`src/rtl/seq_divider_32_pkg.sv`:
```
// rtl/seq_divider_32_pkg.sv - shared constants and FSM state type for the sequential divider
package seq_divider_32_pkg;

  localparam int WIDTH      = 32;
  localparam int ITERATIONS = 32;
  localparam int CNT_W      = 5;

  localparam logic [WIDTH-1:0] DBZ_QUOTIENT = 32'hFFFF_FFFF;
  localparam logic [CNT_W-1:0] LAST_ITER    = CNT_W'(ITERATIONS - 1);

  typedef enum logic [1:0] {
    IDLE = 2'd0,
    RUN  = 2'd1,
    FIN  = 2'd2
  } state_e;

endpackage

```
`src/rtl/thirtytwobitlookaheadadder.sv`:
```
// rtl/thirtytwobitlookaheadadder.sv - 32-bit adder, 4-bit carry-lookahead groups rippled between groups
module thirtytwobitlookaheadadder (
  output logic [31:0] S,
  output logic        cout,
  input  logic [31:0] A,
  input  logic [31:0] B,
  input  logic        cin
);

  always_comb begin
    logic [31:0] g;
    logic [31:0] p;
    logic [32:0] c;
    g    = A & B;
    p    = A ^ B;
    c    = '0;
    c[0] = cin;
    for (int grp = 0; grp < 8; grp++) begin
      c[grp*4+1] = g[grp*4] | (p[grp*4] & c[grp*4]);
      c[grp*4+2] = g[grp*4+1] | (p[grp*4+1] & g[grp*4])
                 | (p[grp*4+1] & p[grp*4] & c[grp*4]);
      c[grp*4+3] = g[grp*4+2] | (p[grp*4+2] & g[grp*4+1])
                 | (p[grp*4+2] & p[grp*4+1] & g[grp*4])
                 | (p[grp*4+2] & p[grp*4+1] & p[grp*4] & c[grp*4]);
      c[grp*4+4] = g[grp*4+3] | (p[grp*4+3] & g[grp*4+2])
                 | (p[grp*4+3] & p[grp*4+2] & g[grp*4+1])
                 | (p[grp*4+3] & p[grp*4+2] & p[grp*4+1] & g[grp*4])
                 | (p[grp*4+3] & p[grp*4+2] & p[grp*4+1] & p[grp*4] & c[grp*4]);
    end
    S    = p ^ c[31:0];
    cout = c[32];
  end

endmodule

```
`src/rtl/seq_divider_32.sv`:
```
// rtl/seq_divider_32.sv - 32-bit unsigned restoring divider, one quotient bit per clock
module seq_divider_32 #(
  parameter int WIDTH = 32
) (
  input  logic             clk,
  input  logic             rst_n,
  input  logic             start,
  input  logic [WIDTH-1:0] dividend,
  input  logic [WIDTH-1:0] divisor,
  output logic [WIDTH-1:0] quotient,
  output logic [WIDTH-1:0] remainder,
  output logic             busy,
  output logic             done,
  output logic             div_by_zero
);

  import seq_divider_32_pkg::*;

  state_e           state_q, state_d;
  logic [CNT_W-1:0] cnt_q, cnt_d;
  logic [WIDTH-1:0] dvd_q, dvd_d;
  logic [WIDTH-1:0] dvs_q, dvs_d;
  logic [WIDTH-1:0] rem_q, rem_d;
  logic [WIDTH-1:0] quotient_q, quotient_d;
  logic [WIDTH-1:0] remainder_q, remainder_d;
  logic             dbz_q, dbz_d;

  logic [WIDTH:0]   trial;
  logic [WIDTH-1:0] diff;
  logic             carry;
  logic             commit;
  logic [WIDTH-1:0] rem_next;

  // Dividend register doubles as the quotient accumulator: bits shift out the top, quotient bits in the bottom.
  assign trial = {rem_q, dvd_q[WIDTH-1]};

  thirtytwobitlookaheadadder u_sub (
    .S    (diff),
    .cout (carry),
    .A    (trial[WIDTH-1:0]),
    .B    (~dvs_q),
    .cin  (1'b1)
  );

  assign commit   = trial[WIDTH] | carry;
  assign rem_next = commit ? diff : trial[WIDTH-1:0];

  always_ff @(posedge clk) begin
    if (!rst_n) begin
      state_q     <= IDLE;
      cnt_q       <= '0;
      dvd_q       <= '0;
      dvs_q       <= '0;
      rem_q       <= '0;
      quotient_q  <= '0;
      remainder_q <= '0;
      dbz_q       <= 1'b0;
    end else begin
      state_q     <= state_d;
      cnt_q       <= cnt_d;
      dvd_q       <= dvd_d;
      dvs_q       <= dvs_d;
      rem_q       <= rem_d;
      quotient_q  <= quotient_d;
      remainder_q <= remainder_d;
      dbz_q       <= dbz_d;
    end
  end

  always_comb begin
    state_d     = state_q;
    cnt_d       = cnt_q;
    dvd_d       = dvd_q;
    dvs_d       = dvs_q;
    rem_d       = rem_q;
    quotient_d  = quotient_q;
    remainder_d = remainder_q;
    dbz_d       = dbz_q;
    unique case (state_q)
      IDLE, FIN: begin
        state_d = IDLE;
        if (start) begin
          dvd_d = dividend;
          dvs_d = divisor;
          rem_d = '0;
          cnt_d = '0;
          dbz_d = 1'b0;
          if (divisor == '0) begin
            state_d     = FIN;
            quotient_d  = DBZ_QUOTIENT;
            remainder_d = dividend;
            dbz_d       = 1'b1;
          end else begin
            state_d = RUN;
          end
        end
      end
      RUN: begin
        dvd_d = {dvd_q[WIDTH-2:0], commit};
        rem_d = rem_next;
        cnt_d = cnt_q + CNT_W'(1);
        if (cnt_q == LAST_ITER) begin
          state_d     = FIN;
          quotient_d  = {dvd_q[WIDTH-2:0], commit};
          remainder_d = rem_next;
        end
      end
      default: state_d = IDLE;
    endcase
  end

  always_comb begin
    busy = 1'b0;
    done = 1'b0;
    unique case (state_q)
      RUN:     busy = 1'b1;
      FIN:     done = 1'b1;
      default: ;
    endcase
  end

  assign quotient    = quotient_q;
  assign remainder   = remainder_q;
  assign div_by_zero = dbz_q;

endmodule

```
`config.mk`:
```
export PLATFORM = ihp-sg13g2
export DESIGN_NAME = seq_divider_32
export DESIGN_NICKNAME = d
export VERILOG_FILES = /design/src/rtl/seq_divider_32_pkg.sv /design/src/rtl/thirtytwobitlookaheadadder.sv /design/src/rtl/seq_divider_32.sv
export SDC_FILE = /design/constraint.sdc
export NUM_CORES = 1
export LEC_CHECK = 0
export BUFFER_PORTS_ARGS = -buffer_cell sg13g2_buf_2
export CAP_MARGIN = 20
export CORE_MARGIN = 22
export CORE_UTILIZATION = 27
export DETAILED_ROUTE_END_ITERATION = 16
export HOLD_SLACK_MARGIN = 0.1
export SYNTH_ARGS = -nofsm -noshare
export SYNTH_HDL_FRONTEND = slang
export SYNTH_HIERARCHICAL = 1
export SYNTH_SLANG_ARGS = --single-unit
```
`constraint.sdc`:
```
create_clock -name clk -period 3.69 [get_ports clk]
set_clock_uncertainty 0.1 [all_clocks]
set_input_delay 0.1845 -clock clk [delete_from_list [all_inputs] [get_ports clk]]
set_output_delay 0.1845 -clock clk [all_outputs]
set_load 0.03 [all_outputs]
```
==> qor.csv, run 1 <==
metric,value,unit
status,finished with violations,
failing checks,max-fanout violations,
clock sink count,168,
maximum root-to-sink buffer count,3,
H-tree levels,5,
largest net degree at the start of global routing,17,
post-synthesis sequential area ratio,45.0,%
fillers,4383,
Worst Max-Slew Pin Slew,0.511,ns
Metal4 Routed Length,811,µm
die height,304,µm
Core ar.,66900,µm²
Achievable Freq,0.291,GHz
Final ANT Viol Nets,0,
synthesized area per cell,15.8,µm²
Max Used Layer,Metal4,
min-delay worst type,in2reg,
Finished Cell Area,23400,µm²
Synth Register Bits,168,
worst skew pair latency,0.38,ns
full die area,92600,µm²
"Remaining Overflow, GRT",0,
CP Class,reg2reg,
"Cell Area, Synth",18300,µm²
CTS buffer count,49,
sw power,2.56,mW
clk slew on worst S/H paths,0.03,ns
"commonest cells after routing, fill and taps aside","171 x tiehi, 168 x dfrbpq_1, 135 x buf_2",
DR vias,8993,
row count,68,
Boundary Pins,134,
Clk pwr share,23.0,%
peak fanout along the critical path,8,
DRC violations left,0,
CP endpoint kind,flip-flop,
antenna violations before repair,0,
Area after DPL,20700,µm²
total wire length,41700,µm
Register Area,8230,µm²
fin nets,1673,
DRT Pass-1 Iters,5,
Root Buffer Master,buf_8,
logic gate share of total power,41.1,%
Max Cap Viol,0,
"commonest non-fill, non-tap cell in the layout",tiehi,
Starting Density,27.3,%
Metal2 WL,21700,µm
Metal3 Wirelength,19200,µm
fin util,35.0,%
footprint of the multi-input gates,8810,µm²
yosys warns,4,
vias in the first global route,9566,
Slew headroom,79.6,%
vias per cell,5.58,
endpoints failing setup,0,
synthesized instance count,1157,
Detailed Place HPWL,33500,µm
Worst Hold Slack,0.177,ns
power per standard cell area,357,nW/µm²
"Req. time, crit path",3.83,ns
Seq pwr share,35.9,%
switching share of total power,30.7,%
Final TNS setup,0,ns
period utilisation layout,93.0,%
final hold vios,0,
GP Congestion,0.519,
Worst EP arrival,3.58,ns
worst vdd ir,0.00807,V
crit start category,flip-flop,
port bufs,133,
first-pass GRT wire length,64400,µm
synth unique cells,37,
Ant. Diodes,0,
Tmin final,3.43,ns
fraction of layout cells with a size suffix above 1,14.3,%
global-route usage over all layers,5.90,%
P_leak,2830,nW
# Taps,0,
Die W,304,µm
DR iter-0 viols,413,
CTS tree,done,
synthesis-to-finish area growth,27.8,%
WL/cell,25.9,µm
max-fanout violation count,1,
total power,8.35,mW
max-slew violations,0,
P_int,5.79,mW
[kinds of logic after synthesis]
group,share of synthesized area (%)
flip-flops,45.0
buffers and inverters,6.87
multiplexers,9.43
XOR/XNOR,5.08
AND/OR/NAND/NOR,18.2
AO/OA/AOI/OAI,15.4
other,0.0397
[layout make-up]
type / count / area share, %
multi-input combinational: 824 / 37.7
inverter: 84 / 2.01
clock inverter: 8 / 0.186
clock buffer: 49 / 6.43
tie: 171 / 5.31
timing repair buffer: 308 / 13.2
sequential: 168 / 35.2
[state kept, by name, summed over array words and instances, names as in the netlist]
name         cells
remainder       32
dvs_q           32
state_q          2
cnt_q            5
dvd_q           32
rem_q           32
div_by_zero      1
quotient        32
[layer usage]
| metal | vias to the layer above | global-route usage (%) |
|---|---|---|
| Metal3 | 138 | 9.91 |
| Metal4 | 0 | 0 |
| Metal2 | 4045 | 14.1 |
| Metal1 | 4810 | - |
| Metal5 | - | 0 |
[through the flow]
step | cells | setup slack [ns]
floorplan | 1327 | 0.707
global placement | 1485 | 0.334
finish | 1612 | 0.257
global route | 1612 | -0.0386
CTS | 1608 | 0.0963
detailed placement | 1485 | 0.176
[cell usage after synthesis (all sizes together)]
cell type / count / area [µm²]
dfrbpq: 168 / 8230
nor2: 132 / 962
a21oi: 120 / 1260
o21ai: 103 / 934
nand2: 97 / 708
mux2: 95 / 1720
inv: 84 / 470
buf: 80 / 786
nor3: 45 / 408
xnor2: 45 / 653
nand3: 43 / 390
a22oi: 39 / 423
xor2: 19 / 276
nor4: 16 / 272
and2: 11 / 99.8
or2: 11 / 102
a21o: 8 / 102
nand2b: 8 / 78.0
a221oi: 7 / 102
nand3b: 5 / 63.5
nor2b: 5 / 45.4
and4: 4 / 58.1
or3: 4 / 50.8
and3: 3 / 38.1
nand4: 3 / 32.7
or4: 1 / 14.5
tiehi: 1 / 7.26
[worst paths after layout]
kind	start	endpoint	slack (ns)	depth (start not counted)
max	dvs_q[6]$_SDFFE_PN0P_	remainder[25]$_SDFFE_PN0P_	0.26	20
min	start	state_q[0]$_SDFFE_PN0P_	0.18	4
max reg2reg	dvs_q[6]$_SDFFE_PN0P_	remainder[25]$_SDFFE_PN0P_	0.26	20
min reg2reg	quotient[25]$_SDFFE_PN0P_	quotient[25]$_SDFFE_PN0P_	0.19	2
[what timing repair did]
action	in CTS	in global routing
hold buffers	66	0
endpoints found under the setup margin	0	52
hold endpoints to repair	104	0
gates resized for setup	0	3
setup buffers	0	4
[worst max-delay path, cell delays in order, from the launching register on]
cell      delay [ns]
dfrbpq_1        0.18
inv_1           0.07
or2_1           0.14
nand3_1         0.07
nand4_1         0.24
a221oi_1        0.35
o21ai_1         0.15
and4_1          0.13
a21oi_2         0.12
a221oi_1        0.09
o21ai_1         0.21
a22oi_1         0.19
nor4_1          0.24
nor4_2          0.10
or2_2           0.20
buf_1           0.10
buf_2           0.14
mux2_1          0.18
mux2_1          0.10
nand3_1         0.09
a21oi_1         0.09
[power by group through the flow]
stage / combinational, mW / clock (mW) / sequential (mW)
floorplan: 2.61 / 0 / 3.00
global placement: 3.28 / 0 / 3.01
detailed placement: 3.34 / 0 / 3.02
CTS: 3.41 / 1.94 / 3.00
global route: 3.79 / 2.01 / 3.03
finish: 3.43 / 1.92 / 3.00
No activity file was read; power rests on OpenSTA's default activity.
==> run 2, diff against run 1 <==
Settings changed: GPL_ROUTABILITY_DRIVEN set to 0, RECOVER_POWER set to 50.
==> qor.csv, run 2 (synthesis results as in run 1) <==
metric,value,unit
DRC violations left,0,
Worst EP arrival,3.58,ns
Max Cap Viol,0,
largest net degree at the start of global routing,17,
Boundary Pins,134,
peak fanout along the critical path,8,
total wire length,41600,µm
Finished Cell Area,23200,µm²
port bufs,133,
"commonest cells after routing, fill and taps aside","173 x buf_1, 171 x tiehi, 168 x dfrbpq_1",
Root Buffer Master,buf_8,
CTS buffer count,49,
fraction of layout cells with a size suffix above 1,10.0,%
CP endpoint kind,flip-flop,
fin nets,1673,
WL/cell,25.8,µm
Worst Hold Slack,0.170,ns
DR iter-0 viols,414,
worst r2r dst,remainder[25]$_SDFFE_PN0P_,
die height,304,µm
CP Class,reg2reg,
Achievable Freq,0.291,GHz
Die W,304,µm
failing checks,max-fanout violations,
Inst Count DP,1485,
Core ar.,66900,µm²
Final TNS setup,0,ns
worst vdd ir,0.00701,V
final hold vios,0,
# Taps,0,
Ant. Diodes,0,
row count,68,
first-pass GRT wire length,64400,µm
Area after DPL,20700,µm²
min-delay worst type,in2reg,
Worst Max-Slew Pin Slew,0.530,ns
"Req. time, crit path",3.83,ns
Worst Setup SP,dvs_q[6]$_SDFFE_PN0P_,
"commonest non-fill, non-tap cell in the layout",buf_1,
Tmin final,3.43,ns
fillers,4404,
vias in the first global route,9566,
CTS tree,done,
FF-to-FF setup slack,0.26,ns
P_leak,2830,nW
status,finished with violations,
H-tree levels,5,
clock sink count,168,
fin util,34.7,%
crit start category,flip-flop,
power per standard cell area,359,nW/µm²
antenna violations before repair,0,
Detailed Place HPWL,33500,µm
vias per cell,5.60,
global-route usage over all layers,5.90,%
worst skew pair latency,0.38,ns
CP max stage delay,0.35,ns
max-slew violations,0,
clk slew on worst S/H paths,0.03,ns
slowest cell on the critical path,a221oi_1,
full die area,92600,µm²
Post-Layout Cell Count,1612,
endpoints failing setup,0,
Final ANT Viol Nets,0,
CP Capture Point,remainder[25]$_SDFFE_PN0P_,
Worst R2R Path Depth,20,
period utilisation layout,93.0,%
max-fanout violation count,1,
Starting Density,27.3,%
Slew headroom,78.9,%
synthesis-to-finish area growth,27.0,%
DR vias,9027,
DRT Pass-1 Iters,4,
worst r2r src,dvs_q[6]$_SDFFE_PN0P_,
"Remaining Overflow, GRT",0,
maximum root-to-sink buffer count,3,
crit-path cells,"inv_1, or2_1, nand3_1, nand4_1, a221oi_1, o21ai_1, and4_1, a21oi_2, a221oi_1, o21ai_1, a22oi_1, nor4_1, nor4_2, or2_2, buf_1, buf_2, mux2_1, mux2_1, nand3_1, a21oi_1",
-- run 2: cell types whose count changed in the layout (fill, tap and decap cells not counted) --
cell and change:
buf_1 +66, nand2_1 +1, nand2_2 -1, nand2b_1 +1, inv_8 -1, buf_2 -66
inv_1 +1, nand2b_2 -1
-- run 2: per-stage QoR --
step | total power, mW | setup WS, ns
finish | 8.34 | 0.259
detailed placement | 6.36 | 0.176
global route | 8.82 | -0.0386
CTS | 8.34 | 0.0963
global placement | 6.29 | 0.334
floorplan | 5.61 | 0.707
-- run 2: area by class of cell --
type	instances	area, µm²	area share [%]
tie	171	1240	5.34
sequential	168	8230	35.4
timing repair buffer	308	2960	12.7
multi-input combinational	824	8800	37.9
clock inverter	8	43.5	0.187
inverter	84	457	1.97
clock buffer	49	1500	6.47
-- run 2: critical path: cells and delay by family (launching register included) --
family | cells | cell delay (ns)
and+or+nand+nor | 8 | 1.21
AOI/OAI and AO/OA | 7 | 1.19
buffers and inverters | 3 | 0.31
muxes | 2 | 0.28
DFF | 1 | 0.18
-- run 2: report_power, final --
part	switching (mW)	total [mW]	internal (mW)
clock network	0.628	1.92	1.29
registers	0.189	3.00	2.81
logic	1.74	3.42	1.68
-- run 2: worst min path at each step --
| stage | start | to | slack [ns] | cells past startpoint |
|---|---|---|---|---|
| after floorplan | dvs_q[0]$_SDFFE_PN0P_ | dvs_q[0]$_SDFFE_PN0P_ | 0.18 | 2 |
| after global routing | start | state_q[0]$_SDFFE_PN0P_ | 0.18 | 4 |
| after detailed placement | quotient[1]$_SDFFE_PN0P_ | quotient[1]$_SDFFE_PN0P_ | 0.18 | 2 |
| after CTS | start | state_q[0]$_SDFFE_PN0P_ | 0.15 | 4 |
| final | start | state_q[0]$_SDFFE_PN0P_ | 0.17 | 4 |
| after global placement | quotient[31]$_SDFFE_PN0P_ | quotient[31]$_SDFFE_PN0P_ | 0.18 | 2 |
-- run 2: repair_timing --
item | CTS | global route
hold buffers | 66 | 0
endpoints found under the hold margin | 104 | 0
setup buffers | 0 | 4
resized for setup | 0 | 3
setup endpoints to repair | 0 | 52
-- run 2: per-layer routing --
metal   wire, µm  vias to the layer above  GRT usage, %
Metal2     21600                     4083          14.1
Metal1         -                     4809             -
Metal4       807                        0             0
Metal5         0                        -             0
Metal3     19200                      135          9.91
==> run 3, diff against run 2 <==
--- a/config.mk
+++ b/config.mk
@@ -14,4 +14,5 @@
 export HOLD_SLACK_MARGIN = 0.1
 export RECOVER_POWER = 50
+export REMOVE_ABC_BUFFERS = 1
 export SYNTH_ARGS = -nofsm -noshare
 export SYNTH_HDL_FRONTEND = slang
==> constraint.sdc (replaced) <==
create_clock -name clk -period 4.11 [get_ports clk]
set_clock_uncertainty 0.1 [all_clocks]
set_input_delay 0 -clock clk [delete_from_list [all_inputs] [get_ports clk]]
set_output_delay 0 -clock clk [all_outputs]
set_load 0.03 [all_outputs]
==> qor.csv, run 3 (synthesis results as in run 1) <==
metric,value,unit
peak fanout along the critical path,8,
die height,304,µm
Seq pwr share,36.3,%
Worst EP arrival,3.94,ns
DR vias,9225,
CTS tree,done,
post-CTS setup buffers,0,
DRC violations left,0,
CTS Hold Bufs,95,
fillers,4382,
Post-CTS Resized,0,
Max Cap Viol,0,
footprint of the multi-input gates,8780,µm²
status,finished with violations,
largest net degree at the start of global routing,17,
CP Class,reg2reg,
fraction of layout cells with a size suffix above 1,9.65,%
max-fanout violation count,1,
endpoints failing setup,0,
max-slew violations,0,
DR iter-0 viols,363,
Starting Density,27.3,%
P_leak,2810,nW
crit start category,flip-flop,
Register Area,8230,µm²
Core ar.,66900,µm²
switching share of total power,30.4,%
total wire length,43900,µm
first-pass GRT wire length,67000,µm
Setup WS pre-CTS,0.529,ns
Worst R2R Path Depth,19,
global-route usage over all layers,6.20,%
"Req. time, crit path",4.26,ns
clock sink count,168,
Inst Count DP,1486,
Detailed Place HPWL,35500,µm
"commonest non-fill, non-tap cell in the layout",buf_1,
fin nets,1708,
Achievable Freq,0.264,GHz
vias in the first global route,9668,
P_int,5.16,mW
Slew headroom,83.5,%
row count,68,
"Remaining Overflow, GRT",0,
hold path start,divisor[19],
Clk pwr share,23.0,%
worst vdd ir,0.0378,V
Final TNS setup,0,ns
final hold vios,0,
"commonest cells after routing, fill and taps aside","172 x buf_1, 171 x tiehi, 168 x dfrbpq_1",
DRT Pass-1 Iters,5,
Worst Max-Slew Pin Slew,0.413,ns
vias per cell,5.60,
# Taps,0,
worst r2r dst,dvd_q[0]$_SDFFE_PN0P_,
CP endpoint kind,flip-flop,
worst skew pair latency,0.38,ns
min-delay worst type,in2reg,
WL/cell,26.6,µm
logic gate share of total power,40.7,%
power per standard cell area,312,nW/µm²
Die W,304,µm
FF-to-FF setup slack,0.32,ns
CTS buffer count,49,
port bufs,133,
period utilisation layout,92.3,%
post-route setup slack,0.317,ns
Worst Hold Path Cells,4,
failing checks,max-fanout violations,
maximum root-to-sink buffer count,3,
Final ANT Viol Nets,0,
Tmin final,3.79,ns
Hold Path End,dvs_q[19]$_SDFFE_PN0P_,
unrepaired setup endpoints after global routing,false,
Ant. Diodes,0,
full die area,92600,µm²
synthesis-to-finish area growth,30.3,%
worst r2r src,dvs_q[5]$_SDFFE_PN0P_,
sw power,2.26,mW
H-tree levels,5,
antenna violations before repair,0,
clk slew on worst S/H paths,0.03,ns
Root Buffer Master,buf_8,
Post-Layout Cell Count,1647,
Boundary Pins,134,
run 3: cell count changes in the layout (fill, tap and decap cells not counted), sizes merged:
cell | before | now
buf | 291 | 288
dlygate4sd3 | 66 | 104
run 3: worst max-delay path: stages, from the launching register on:
cell and delay [ns]:
dfrbpq_1 0.18, inv_1 0.09, xor2_1 0.17, nand3_1 0.15, nor4_2 0.16, a221oi_1 0.23
o21ai_1 0.18, and4_1 0.19, a21oi_2 0.11, a221oi_1 0.17, o21ai_1 0.21, a22oi_1 0.21
nor4_1 0.10, nor4_1 0.24, or2_1 0.29, buf_2 0.16, buf_2 0.15, o21ai_1 0.08
nor3_1 0.11, dlygate4sd3_1 0.39
run 3: how the worst max path moves through the flow:
stage | start | endpoint | slack (ns) | cells after the start
after floorplan | state_q[0]$_SDFFE_PN0P_ | rem_q[31]$_SDFFE_PN0P_ | 0.65 | 4
after global placement | dvs_q[4]$_SDFFE_PN0P_ | remainder[15]$_SDFFE_PN0P_ | 0.67 | 19
after detailed placement | dvs_q[4]$_SDFFE_PN0P_ | remainder[15]$_SDFFE_PN0P_ | 0.53 | 19
after CTS | dvs_q[5]$_SDFFE_PN0P_ | dvd_q[0]$_SDFFE_PN0P_ | 0.44 | 19
after global routing | dvs_q[5]$_SDFFE_PN0P_ | dvd_q[0]$_SDFFE_PN0P_ | 0.05 | 19
final | dvs_q[5]$_SDFFE_PN0P_ | dvd_q[0]$_SDFFE_PN0P_ | 0.32 | 19
run 3: per-layer routing:
metal | up-vias | routed length [µm] | GRT usage (%)
Metal5 | - | 32 | 0
Metal4 | 4 | 1230 | 0.101
Metal3 | 179 | 19900 | 10.2
Metal2 | 4148 | 22700 | 15.0
Metal1 | 4894 | - | -
run 3: per-stage QoR:
stage	cell area, µm²	utilization [%]	total power [mW]	hold slack [ns]
2_1_floorplan	18700	-	5.00	-0.0135
3_3_place_gp	20700	31.0	5.58	0.0897
3_5_place_dp	20700	31.0	5.64	0.0916
4_1_cts	23800	35.6	7.42	0.100
5_1_grt	23800	35.6	7.82	0.112
6_report	23800	35.6	7.42	0.120
run 3: power groups by stage:
stage               Sequential (mW)  Combinational [mW]  Clock [mW]
global route                   2.72                3.30        1.80
detailed placement             2.71                2.92           0
global placement               2.71                2.87           0
CTS                            2.70                3.00        1.73
floorplan                      2.70                2.30           0
finish                         2.70                3.02        1.71
run 3: area by class of cell:
cell class	count	area share, %
clock buffer	49	6.31
multi-input combinational	824	36.8
tie	171	5.21
sequential	168	34.5
timing repair buffer	343	14.9
clock inverter	8	0.183
inverter	84	1.97
